[src/rtl/ts_header_parser.sv]
// ts_header_parser: MPEG-TS header field extraction with per-PID continuity check.
// Latency 1 cycle from header byte 3 to hdr_valid; no backpressure, byte_valid=0 stalls.
module ts_header_parser #(
  parameter int PKT_LEN  = 188,
  parameter int NUM_PIDS = 4
) (
  input  logic        clk,
  input  logic        rst,
  input  logic [7:0]  byte_in,
  input  logic        byte_valid,
  input  logic        sync_in,
  output logic        hdr_valid,
  output logic [12:0] pid,
  output logic        tei,
  output logic        pusi,
  output logic [1:0]  tsc,
  output logic [1:0]  afc,
  output logic [3:0]  cc,
  output logic        cc_error,
  output logic        short_pkt,
  output logic        locked,
  output logic [15:0] pkt_count
);

  localparam int         IW       = (NUM_PIDS > 1) ? $clog2(NUM_PIDS) : 1;
  localparam logic [7:0] IDX_LAST = 8'(PKT_LEN - 1);

  typedef enum logic [1:0] {IDLE, HDR, BODY} state_t;

  typedef struct packed {
    logic        vld;
    logic [12:0] pid;
    logic [3:0]  last_cc;
    logic        dup;
  } cc_entry_t;

  state_t      state_q, state_d;
  logic [7:0]  idx_q, idx_d;
  logic        commit, short_det, lock_set, lock_clr, cap1, cap2;

  logic        sh_tei, sh_pusi;
  logic [4:0]  sh_pid_hi;
  logic [7:0]  sh_pid_lo;

  logic [12:0] c_pid;
  logic [1:0]  c_tsc, c_afc;
  logic [3:0]  c_cc;

  cc_entry_t   tbl_q [NUM_PIDS];
  cc_entry_t   tbl_d [NUM_PIDS];
  cc_entry_t   entry;
  logic        hit, free, skip, err_d;
  logic [IW-1:0] hit_idx, free_idx;
  logic [3:0]  nxt_cc;

  // Byte 3 is still on byte_in at commit, so its fields come straight from the bus.
  assign c_pid = {sh_pid_hi, sh_pid_lo};
  assign c_tsc = byte_in[7:6];
  assign c_afc = byte_in[5:4];
  assign c_cc  = byte_in[3:0];

  always_ff @(posedge clk) begin
    if (rst) begin
      state_q <= IDLE;
      idx_q   <= '0;
    end else begin
      state_q <= state_d;
      idx_q   <= idx_d;
    end
  end

  always_comb begin
    state_d   = state_q;
    idx_d     = idx_q;
    commit    = 1'b0;
    short_det = 1'b0;
    lock_set  = 1'b0;
    lock_clr  = 1'b0;
    cap1      = 1'b0;
    cap2      = 1'b0;
    if (byte_valid) begin
      case (state_q)
        IDLE: begin
          if (sync_in) begin
            state_d  = HDR;
            idx_d    = 8'd1;
            lock_set = 1'b1;
          end else begin
            lock_clr = 1'b1;
          end
        end
        HDR, BODY: begin
          if (sync_in) begin
            // Early sync: abandon this packet and reframe on the new one.
            short_det = 1'b1;
            lock_set  = 1'b1;
            state_d   = HDR;
            idx_d     = 8'd1;
          end else if (state_q == HDR) begin
            idx_d = idx_q + 8'd1;
            case (idx_q)
              8'd1:    cap1 = 1'b1;
              8'd2:    cap2 = 1'b1;
              default: begin
                commit  = 1'b1;
                state_d = BODY;
              end
            endcase
          end else if (idx_q == IDX_LAST) begin
            state_d = IDLE;
            idx_d   = '0;
          end else begin
            idx_d = idx_q + 8'd1;
          end
        end
        default: begin
          state_d = IDLE;
          idx_d   = '0;
        end
      endcase
    end
  end

  always_comb begin
    tbl_d    = tbl_q;
    err_d    = 1'b0;
    hit      = 1'b0;
    hit_idx  = '0;
    free     = 1'b0;
    free_idx = '0;
    skip     = (c_pid == 13'h1FFF) || sh_tei || (c_afc == 2'b00);
    for (int i = 0; i < NUM_PIDS; i++) begin
      if (!hit && tbl_q[i].vld && (tbl_q[i].pid == c_pid)) begin
        hit     = 1'b1;
        hit_idx = IW'(i);
      end
    end
    for (int i = 0; i < NUM_PIDS; i++) begin
      if (!free && !tbl_q[i].vld) begin
        free     = 1'b1;
        free_idx = IW'(i);
      end
    end
    entry  = tbl_q[hit_idx];
    nxt_cc = entry.last_cc + 4'd1;
    if (commit && !skip) begin
      if (hit) begin
        if (c_afc[0]) begin
          if (c_cc == nxt_cc) begin
            entry.dup = 1'b0;
          end else if ((c_cc == entry.last_cc) && !entry.dup) begin
            entry.dup = 1'b1;
          end else begin
            err_d     = 1'b1;
            entry.dup = 1'b0;
          end
        end else if (c_cc != entry.last_cc) begin
          err_d = 1'b1;
        end
        entry.last_cc  = c_cc;
        tbl_d[hit_idx] = entry;
      end else if (free) begin
        tbl_d[free_idx] = '{vld: 1'b1, pid: c_pid, last_cc: c_cc, dup: 1'b0};
      end
    end
  end

  always_ff @(posedge clk) begin
    if (rst) begin
      hdr_valid <= 1'b0;
      pid       <= '0;
      tei       <= 1'b0;
      pusi      <= 1'b0;
      tsc       <= '0;
      afc       <= '0;
      cc        <= '0;
      cc_error  <= 1'b0;
      short_pkt <= 1'b0;
      locked    <= 1'b0;
      pkt_count <= '0;
      sh_tei    <= 1'b0;
      sh_pusi   <= 1'b0;
      sh_pid_hi <= '0;
      sh_pid_lo <= '0;
      for (int i = 0; i < NUM_PIDS; i++) tbl_q[i] <= '0;
    end else begin
      hdr_valid <= commit;
      cc_error  <= commit & err_d;
      short_pkt <= short_det;
      if (lock_set)      locked <= 1'b1;
      else if (lock_clr) locked <= 1'b0;
      if (cap1) begin
        sh_tei    <= byte_in[7];
        sh_pusi   <= byte_in[6];
        sh_pid_hi <= byte_in[4:0];
      end
      if (cap2) sh_pid_lo <= byte_in;
      if (commit) begin
        pid       <= c_pid;
        tei       <= sh_tei;
        pusi      <= sh_pusi;
        tsc       <= c_tsc;
        afc       <= c_afc;
        cc        <= c_cc;
        pkt_count <= pkt_count + 16'd1;
      end
      tbl_q <= tbl_d;
    end
  end

endmodule
[config.mk]
export PLATFORM = asap7
export DESIGN_NAME = ts_header_parser
export DESIGN_NICKNAME = d
export VERILOG_FILES = /design/src/rtl/ts_header_parser.sv
export SDC_FILE = /design/constraint.sdc
export NUM_CORES = 1
export LEC_CHECK = 0
export ABC_AREA = 1
export BUFFER_PORTS_ARGS = -buffer_cell BUFx2_ASAP7_75t_R
export CAP_MARGIN = 5
export CORE_MARGIN = 1
export CORE_UTILIZATION = 45
export CORNER = BC
export CTS_BUF_LIST = BUFx4_ASAP7_75t_R
export DETAILED_ROUTE_END_ITERATION = 16
export GPL_TIMING_DRIVEN = 0
export SYNTH_ARGS = -nofsm -noshare
export SYNTH_HDL_FRONTEND = slang
export SYNTH_SLANG_ARGS = --single-unit
[constraint.sdc]
# times in ps, capacitances in fF
create_clock -name clk -period 840 [get_ports clk]
set_input_delay 0 -clock clk [delete_from_list [all_inputs] [get_ports clk]]
set_output_delay 0 -clock clk [all_outputs]
set_load 1 [all_outputs]
## Word-level counts from Yosys, hierarchy flattened

Cells that the tools add are included.

| word-level totals | value |
|---|---|
| output and inout port bits | 43 |
| memories | 0 |
| bits in read-only memories | 0 |
| memory bits (writable) | 0 |
| logic and storage cells | 168 |
| latch bits | 0 |
| register bits after elaboration | 144 |

| operators by class | value |
|---|---|
| reductions and logical operators | 37 |
| $mul | 0 |
| mux-type cells | 70 |
| equality and inequality tests | 16 |
| bitwise operators | 5 |
| magnitude comparators | 4 |
| shift operators | 0 |
| div/mod/pow operators | 0 |
| add/subtract/negate cells | 3 |

Operators with widths:

| operator | count |
|---|---|
| bitwise mux 76 bit | 2 |
| 2-to-1 mux 76 bit | 2 |
| demux 19 bit (select 2 bit) | 2 |
| 2-to-1 mux 19 bit | 4 |
| equality test 13 bit | 4 |
| 2-to-1 mux 1 bit | 44 |
| binary-select mux 19 bit (select 2 bit) | 1 |
| 2-to-1 mux 8 bit | 4 |
| 2-to-1 mux 2 bit | 9 |
| adder 16 x 1 -> 16 bit, second input constant | 1 |
| case mux 8 bit (2 select lines) | 1 |
| logical AND 1 bit | 14 |
| equality test 13 bit, second input constant | 1 |
| zero test 1 bit | 10 |
| adder 8 x 1 -> 8 bit, second input constant | 1 |
| equality test 4 bit | 2 |
| equality test 8 x 1 -> 1 bit, second input constant | 1 |
| equality test 8 x 2 -> 1 bit, second input constant | 1 |
| equality test 8 bit, second input constant | 1 |
| inequality test 4 bit, second input constant | 2 |
| >= comparator 3 bit, second input constant | 2 |
| < comparator 3 x 1 -> 1 bit, second input constant | 2 |
| NOT 2 -> 3 bit | 2 |
| OR reduction 3 bit | 2 |
| 14 further kinds | 20 |

## Depth between registers and ports, before layout

Gate-level depths: netlist of the first run.

| depth | value |
|---|---|
| depth after elaboration | 28 |
| mapped depth | 19 |
| gate-level depth less buffers | 18 |

## Worst setup path after synthesis of the first run

No wires, ideal clock.

| timing path | value |
|---|---|
| path type | flip-flop to flip-flop |
| start point | reg sh_pid_lo[7] |
| end point | reg tbl_q[50] in the netlist's numbering |
| cell stages (with the launch flop) | 15 |
| buffers on the path | 2 |
| setup time | 15.0 ps |
| data arrival time | 288.1 ps |
| path slack | 536.9 ps |
| data required time | 825.0 ps |
| period minus slack after synthesis | 303.1 ps |
| path through | DFFHQNx1 BUFx6f XNOR2x2 NAND2x1 NOR2x1 NAND2x1 NOR2x2 NOR2x2 NAND2x2 OAI21x1 NOR2x2 BUFx3 NOR2x1 AO21x1 AND2x2 |

| on the way | value |
|---|---|
| cells in the longest elaborated chain, start to end | 22 |
| elaborated cells between the ends (all ways) | 41 |
| those cells by class | order compare: 2; eq/ne: 5; mux: 16; bitwise: 1; reduce/logical: 17 |

RTL lines:

| element | RTL line | RTL |
|---|---|---|
| start: declaration | 43 | `logic [7:0] sh_pid_lo;` |
| start signal: assignment | 197 | `if (cap2) sh_pid_lo <= byte_in;` |
| equality test 13 bit | 133 | `if (!hit && tbl_q[i].vld && (tbl_q[i].pid == c_pid)) begin` |
| logical AND 1 bit | 133 |  |
| 2-to-1 mux 1 bit | 133 |  |
| zero test 1 bit | 133 |  |
| logical AND 1 bit (2 in a row) | 133 |  |
| 2-to-1 mux 1 bit | 133 |  |
| zero test 1 bit | 133 |  |
| logical AND 1 bit (2 in a row) | 133 |  |
| (+4 left out) | - |  |
| 2-to-1 mux 2 bit | 133 |  |
| NOT 2 -> 3 bit (implied by the code) | 144, 161 |  |
| >= comparator 3 bit (implied by the code) / < comparator 3 x 1 -> 1 bit (equally long branches) | 161 | `tbl_d[hit_idx] = entry;` |
| logical AND 1 bit (implied by the code) | 161 |  |
| 2-to-1 mux 19 bit (implied by the code) | 161 |  |
| demux 19 bit (select 2 bit) | 161 |  |
| bitwise mux 76 bit | 161 |  |
| 2-to-1 mux 76 bit | 147 | `if (hit) begin` |
| end signal: assignment | 207 | `tbl_q <= tbl_d;` |
| end: declaration | 49 | `cc_entry_t tbl_q [NUM_PIDS];` |

Parallel ways exist; a longest one is shown, timed or not. The select of a mux whose other input is x is not followed.
A chain may end at the register's enable or synchronous reset.

## Worst setup path in the final report of the first run

| timing path | value |
|---|---|
| start point | reg sh_pid_hi[3] |
| end point | reg tbl_q[69] in the netlist's numbering |

| on the way | value |
|---|---|
| cells in the longest elaborated chain, start to end | 22 |
| elaborated cells between the ends (all ways) | 39 |
| those cells by class | order compare: 2; eq/ne: 5; mux: 14; bitwise: 1; reduce/logical: 17 |

RTL lines:

| element | RTL line | RTL |
|---|---|---|
| start: declaration | 42 | `logic [4:0] sh_pid_hi;` |
| start signal: assignment | 195 | `sh_pid_hi <= byte_in[4:0];` |
| equality test 13 bit | 133 |  |
| logical AND 1 bit | 133 |  |
| 2-to-1 mux 1 bit | 133 |  |
| zero test 1 bit | 133 |  |
| logical AND 1 bit (2 in a row) | 133 |  |
| 2-to-1 mux 1 bit | 133 |  |
| zero test 1 bit | 133 |  |
| logical AND 1 bit (2 in a row) | 133 |  |
| (+4 left out) | - |  |
| 2-to-1 mux 2 bit | 133 |  |
| NOT 2 -> 3 bit (implied by the code) | 144, 161 |  |
| >= comparator 3 bit (implied by the code) / < comparator 3 x 1 -> 1 bit (equally long branches) | 161 |  |
| logical AND 1 bit (implied by the code) | 161 |  |
| 2-to-1 mux 19 bit (implied by the code) | 161 |  |
| demux 19 bit (select 2 bit) | 161 |  |
| bitwise mux 76 bit | 161 |  |
| 2-to-1 mux 76 bit | 147 |  |

Parallel ways exist; a longest one is shown, timed or not. The select of a mux whose other input is x is not followed.

==> impl_metrics.csv, run 1 <==
group,metric,value,unit
status,status,"complete, no violations",
detailed_routing,vias,8707,
finish,layout_common_cells,"DFFHQNx1 (144), BUFx2 (134), NAND2x1 (131), INVx1 (130), NOR2x1 (96)",
floorplan,core-area,272,µm²
grt,grt_max_degree,17,
synthesis,synth_seq_area_share,33.9,%
place,dp_cells,1188,
critical_path,slowest_stage,"DFFHQNx1",
timing,hold_ws,3.41,ps
detailed_routing,wl_per_cell,2.16,µm
critical_path,path_class,"reg2reg",
place,io_buffer_count,49,
finish,final_net_count,1148,
critical_path,cp.required,885,ps
clocking,ctsResizeCount,0,
worst_hold_path,hp-class,"in2reg",
timing,layout_setup_ws,483,ps
synthesis,synth-seq-cells,144,
detailed_routing,drt-total-wl,2740,µm
clocking,root_buffer,"BUFx4",
synthesis,synthesis.area,124,µm²
place,dpl.hpwl,2000,µm
place,gp_congestion,0.586,
clocking,clk_latency,58,ps
place,post-place-ws,489,ps
timing,hold_viol,0,
synthesis,yosys-top-cells-area,"DFFHQNx1 (34%), NAND2x1 (9.2%), OA21x2 (6.9%), NOR2x1 (6.8%), AOI21x1 (5.6%)",
grt,grtUsageTotal,9.81,%
synthesis,synth.avg_cell_area,0.122,µm²
timing,fin_setup_tns,0,ps
grt,grt_pass1_wl,4220,µm
clocking,cts_buffers,17,
floorplan,rows,61,
detailed_routing,drt_iter0_drc,119,
finish,area_delta_synth_final,12.3,%
power,power_density,3500,nW/µm²
finish,final_common_cell,"DFFHQNx1",
floorplan,io-pin-count,55,
detailed_routing,via_per_inst,6.85,
floorplan,die_w,18.6,µm
power,leakagePower,95.1,nW
grt,grt_pass1_vias,8037,
timing,slew_violations,0,
critical_path,worst_setup_path_start_kind,"flip-flop",
timing,worstMarginPinSlew,80.2,ps
critical_path,worst_ep_arrival_time,402,ps
critical_path,crit_chain,"INVx1, NAND2x1, NAND2x1, NOR2x1, NAND3x1, NOR2x2, NOR2x2, NAND2x2, OAI21x1, INVx4, NAND2x2, INVx4, BUFx6f, AO21x1, AOI21x1",
critical_path,critPathMaxFanout,10,
clocking,htreeDepth,4,
flow_run,cap_violations,0,
timing,min_period,357,ps
finish,multi_input_area,71.1,µm²
grt,grt_overflow,0,
synthesis,synth.distinct_cells,35,
synthesis,syn-num-nets,1029,
finish,n_antenna_cell,0,
clocking,clock_path_buffers,2,
clocking,clk_pin_slew,24,ps
finish,layout-drive-gt1-share,35.2,%
synthesis,synth_cells,1017,
synthesis,synth.largest_area_cell,"DFFHQNx1",
timing,clock_skew,5.41,ps
floorplan,dieArea,346,µm²
clocking,cts_tree,"built",
finish,seq_area,42.0,µm²
timing,setup_viol,0,
detailed_routing,drtAntennaViolNets,0,
timing,rsz0062_at_grt,"false",
critical_path,endpoint_kind,"flip-flop",
floorplan,start_util,45.5,%
synthesis,yosys_warnings,1,
synthesis,yosys.area.top_type_share,33.9,%
finish,fillers,1514,
floorplan,die_h,18.6,µm
timing,timing.final.crit_share,42.5,%
critical_path,path_buf_inv,4,
detailed_routing,drt_first_pass_iters,4,
critical_path,cpLargestDelayFamily,"simple AND/OR/NAND/NOR gates",
finish,instances_no_fill,1271,
detailed_routing,drcViolationCount,0,
timing,maxSlewHeadroom,74.9,%
critical_path,slowest_delay,46,ps
clocking,clock_sinks,144,
timing,clock.fmax,2.80,GHz
power,ir_drop,0.00148,V
## through the flow
| stage | util [%] | cell area (µm²) | power (W) |
|---|---|---|---|
| final | 51.1 | 139 | 0.000487 |
| after global routing | 51.1 | 139 | 0.000498 |
| after CTS | 51.1 | 139 | 0.000489 |
| after detailed placement | 48.2 | 131 | 0.000311 |
| after global placement | 48.2 | 131 | 0.000311 |
| after floorplan | - | 124 | 0.000303 |
## per-layer routing
metal	up-vias	routed length, µm	track usage, %
M7	-	0	0
M6	0	0	0
M5	0	36	1.71
M4	37	189	2.68
M3	352	1350	20.2
M2	4826	1170	23.1
M1	3492	-	-
## state kept, by name (all words and copies together) (netlist names)
| register | cells |
|---|---|
| sh_tei | 1 |
| pusi | 1 |
| hdr_valid | 1 |
| pid | 13 |
| state_q | 2 |
| locked | 1 |
| idx_q | 8 |
| afc | 2 |
| sh_pid_hi | 5 |
| tsc | 2 |
| short_pkt | 1 |
| cc_error | 1 |
| cc | 4 |
| tei | 1 |
| tbl_q | 76 |
| sh_pid_lo | 8 |
| pkt_count | 16 |
| sh_pusi | 1 |
## area by class of cell
type	instances	area share (%)
clock buffer	17	1.25
clock inverter	15	1.88
inverter	138	4.53
buffer	51	3.27
timing repair buffer	100	5.24
sequential	144	30.2
multi-input combinational	684	51.1
tap	122	2.56
## cell usage after synthesis
cell and count:
AND5x1 1, INVx4 4, AND4x1 4, NAND3x1 22, NOR2x1 96, AOI21x1 59, AOI22x1 3, OR2x2 5
NAND2x2 6, INVx3 2, NAND2x1 131, NOR3x1 8, OA21x2 84, OA211x2 18, XNOR2x1 1, OR3x1 13
AO221x1 1, INVx1 130, AND2x2 45, OR5x1 3, OR4x1 7, OAI21x1 12, OAI22x1 2, XNOR2x2 25
INVx2 2, AO21x1 65, BUFx4f 6, BUFx2 34, BUFx6f 7, DFFHQNx1 144, XOR2x2 25, AND3x1 40
NOR2x2 6, XOR2x1 2, BUFx3 4
## cell families (layout without fill, tap and decap cells)
group                     Yosys count  count (layout)  synth area share, %
xor gates and xnor gates           53              53                 6.89
and+or+nand+nor                   387             387                 29.9
buffers and inverters             189             321                 8.75
AOI/OAI and AO/OA                 244             244                 20.6
DFF                               144             144                 33.9
## where the power goes
group	switching (W)	leakage (nW)	internal, W
logic	0.0000239	68.8	0.0000187
clock network	0.000119	2.54	0.0000631
registers	0.00000179	23.7	0.000260
## repair_timing
| item | in CTS | in global routing |
|---|---|---|
| hold buffers | 51 | 0 |
| endpoints found under the hold margin | 92 | 0 |
| setup buffers | 0 | 0 |
## final timing paths
check,slack [ps],start,to,depth (start not counted)
setup reg to reg,483,sh_pid_hi[3],tbl_q[69],15
hold reg to reg,37,pusi,pusi,1
setup / recovery,483,sh_pid_hi[3],tbl_q[69],15
hold / removal,3,byte_valid,short_pkt,6
## tightest hold or removal path, cell delays in order
cell,delay (ps)
BUFx2,10
BUFx2,12
BUFx2,12
BUFx2,16
AND4x1,13
BUFx2,12
Note: power is estimated with default switching activity, not from simulation.
==> run 2, diff against run 1 <==
- ABC_AREA: 1 -> 0
- clock period: 840 -> 334 ps (I/O delays scaled with it)
==> impl_metrics.csv, run 2 <==
group,metric,value,unit
floorplan,rows,56,
floorplan,die_h,17.2,µm
grt,grt_overflow,0,
synthesis,yosys_warnings,1,
place,placed_area,111,µm²
finish,seq_area,42.0,µm²
place,dpl.hpwl,1610,µm
synthesis,synth-compound-area-share,22.1,%
finish,largest_reg_flops,76,
floorplan,io-pin-count,55,
synthesis,synthesis.area,104,µm²
timing,slew_violations,0,
detailed_routing,wirelength_m2,987,µm
clocking,root_buffer,"BUFx4",
finish,stdcell_area,120,µm²
clocking,clk_pin_slew,19,ps
synthesis,async_flop_share,0,%
critical_path,crit_chain,"BUFx2, OA222x2, AND4x1, AO22x2, OR3x1, OR4x1, BUFx3, OAI21x1, BUFx6f, NOR2x1, AO21x1, AND2x2",
timing,min_period,326,ps
detailed_routing,drtAntennaViolNets,0,
critical_path,critPathMaxFanout,10,
grt,grt_pass1_wl,3580,µm
synthesis,synth-seq-cells,144,
critical_path,reg2regPathDepth,12,
critical_path,slowest_stage,"DFFHQNx1",
finish,fillers,1194,
finish,regMostFlops,"tbl_q",
timing,setup_viol,0,
floorplan,dieArea,297,µm²
timing,clock_skew,4.87,ps
timing,worstMarginPinSlew,72.7,ps
critical_path,cp.required,382,ps
finish,top_regs,"tbl_q (76), pkt_count (16), pid (13)",
synthesis,ys_top_cells_by_count,"DFFHQNx1 (144), NAND2x1 (99), INVx1 (90), OA211x2 (85), BUFx2 (51)",
detailed_routing,drt_first_pass_iters,4,
clocking,clock_path_buffers,2,
critical_path,r2r-start,"sh_pid_lo[0]",
finish,final_net_count,941,
power,leakagePower,85.5,nW
clocking,clk_latency,57,ps
synthesis,synth_flop_cell,"DFFHQNx1",
flow_run,cap_violations,0,
critical_path,endpoint_kind,"flip-flop",
timing,fin_setup_tns,0,ps
synthesis,yosys.area.top_type_share,40.3,%
power,ir_drop,0.00295,V
finish,area_delta_synth_final,15.4,%
detailed_routing,wl_per_cell,2.21,µm
timing,clock.fmax,3.07,GHz
place,io_buffer_count,50,
timing,hold_ws,3.30,ps
worst_hold_path,min_path_cells,6,
place,gp_congestion,0.562,
timing,hold_viol,0,
synthesis,synth_comb_area_leader,"simple AND/OR/NAND/NOR gates",
critical_path,path_class,"reg2reg",
floorplan,die_w,17.2,µm
synthesis,synth_most_common_cell,"DFFHQNx1",
clocking,cts_buffers,17,
critical_path,startpoint,"sh_pid_lo[0]",
clocking,cts_tree,"built",
synthesis,synth-simple-area-share,22.1,%
synthesis,synth_cells,793,
detailed_routing,drt_iter0_drc,183,
critical_path,worst_setup_path_start_kind,"flip-flop",
floorplan,start_util,45.5,%
synthesis,synth.avg_cell_area,0.132,µm²
finish,final_util,52.5,%
synthesis,synth.distinct_cells,34,
detailed_routing,vias,7634,
detailed_routing,drt-total-wl,2330,µm
detailed_routing,via_per_inst,7.25,
floorplan,core-area,229,µm²
power,power_density,9830,nW/µm²
finish,n_antenna_cell,0,
finish,final_common_cell,"DFFHQNx1",
synthesis,synth.largest_area_cell,"DFFHQNx1",
grt,grt_max_degree,17,
synthesis,syn-num-nets,805,
clocking,clock_sinks,144,
critical_path,slowest_delay,51,ps
detailed_routing,drcViolationCount,0,
timing,maxSlewHeadroom,77.3,%
detailed_routing,wl_m3,1140,µm
critical_path,worst_ep_arrival_time,373,ps
clocking,htreeDepth,4,
detailed_routing,m4RoutedLength,148,µm
timing,timing.final.crit_share,97.5,%
finish,multi_input_area,54.5,µm²
worst_hold_path,holdCritStartpoint,"rst",
grt,grt_pass1_vias,6892,
synthesis,synth-adder-area-share,0,%
grt,grtUsageTotal,9.43,%
status,status,"complete, no violations",
worst_hold_path,hp-class,"in2reg",
synthesis,synth-xor-area-share,7.87,%
finish,layout-drive-gt1-share,44.5,%
finish,layout_common_cells,"DFFHQNx1 (142), BUFx2 (133), NAND2x1 (99), INVx1 (85), OA211x2 (85)",
synthesis,synth_seq_area_share,40.3,%
synthesis,yosys-top-cells-area,"DFFHQNx1 (40%), OA211x2 (9.5%), NAND2x1 (8.3%), XNOR2x2 (6.9%), INVx1 (3.8%)",
## run 2: cell types whose count changed in the layout (fill, tap and decap cells not counted), moves of 20 or more
cell,delta
XOR2x2,-21
OR3x1,+24
OA211x2,+67
BUFx3,+28
OA21x2,-68
AOI21x1,-39
XNOR2x2,+20
AND2x2,-21
NOR2x1,-80
NAND2x1,-32
AO21x1,-28
INVx1,-45
## run 2: metal layers
metal  GRT usage (%)  share of wire, %
M7                 0                 0
M6                 0                 0
M5              2.21               2.1
M4              2.16               6.4
M3              18.6                49
M2              23.0                42
## run 2: final cells by class
type                       instances  share of cell area (%)
clock inverter                    13                    1.09
inverter                          91                    3.39
buffer                            54                    3.62
multi-input combinational        504                    45.3
sequential                       144                    34.9
clock buffer                      18                    1.53
tap                              112                    2.71
timing repair buffer             117                    7.48
## run 2: through the flow
step                      total power, W  setup slack, ps  std cells
final                            0.00118             8.34       1053
after global routing             0.00121           -0.283       1053
after CTS                        0.00119            0.993       1033
after detailed placement        0.000788            -38.4        955
after global placement          0.000788            -36.3        955
after floorplan                 0.000767             4.32        793
## run 2: cell families after synthesis
| logic type | Yosys count |
|---|---|
| AO/OA/AOI/OAI | 199 |
| XOR/XNOR | 51 |
| buffers and inverters | 145 |
| flip-flops | 144 |
| AND/OR/NAND/NOR | 254 |
## run 2: critical path, delay by kind of cell, from the launching register on
family | cells | cell delay (ps)
DFF | 1 | 51
and+or+nand+nor | 5 | 94
AOI/OAI and AO/OA | 4 | 87
buffers and inverters | 3 | 77
## run 2: worst paths after layout
path	endpoint	slack [ps]
worst max-delay path	tbl_q[22]	8
worst min register to register	tei	40
worst min-delay path	tbl_q[19]	3
worst max register to register	tbl_q[22]	8
## run 2: repair_timing
action / 4_1_cts / 5_1_grt
gates resized for setup: 13 / 16
pin swaps: 2 / 12
setup buffers: 7 / 18
cloned: 0 / 1
endpoints found under the setup margin: 79 / 51
hold buffers: 40 / 1
endpoints found under the hold margin: 59 / 1
## run 2: where the power goes
part | total (W) | switching (W) | internal (W)
clock network | 0.000409 | 0.000258 | 0.000151
logic | 0.000110 | 0.0000597 | 0.0000504
registers | 0.000664 | 0.00000433 | 0.000659
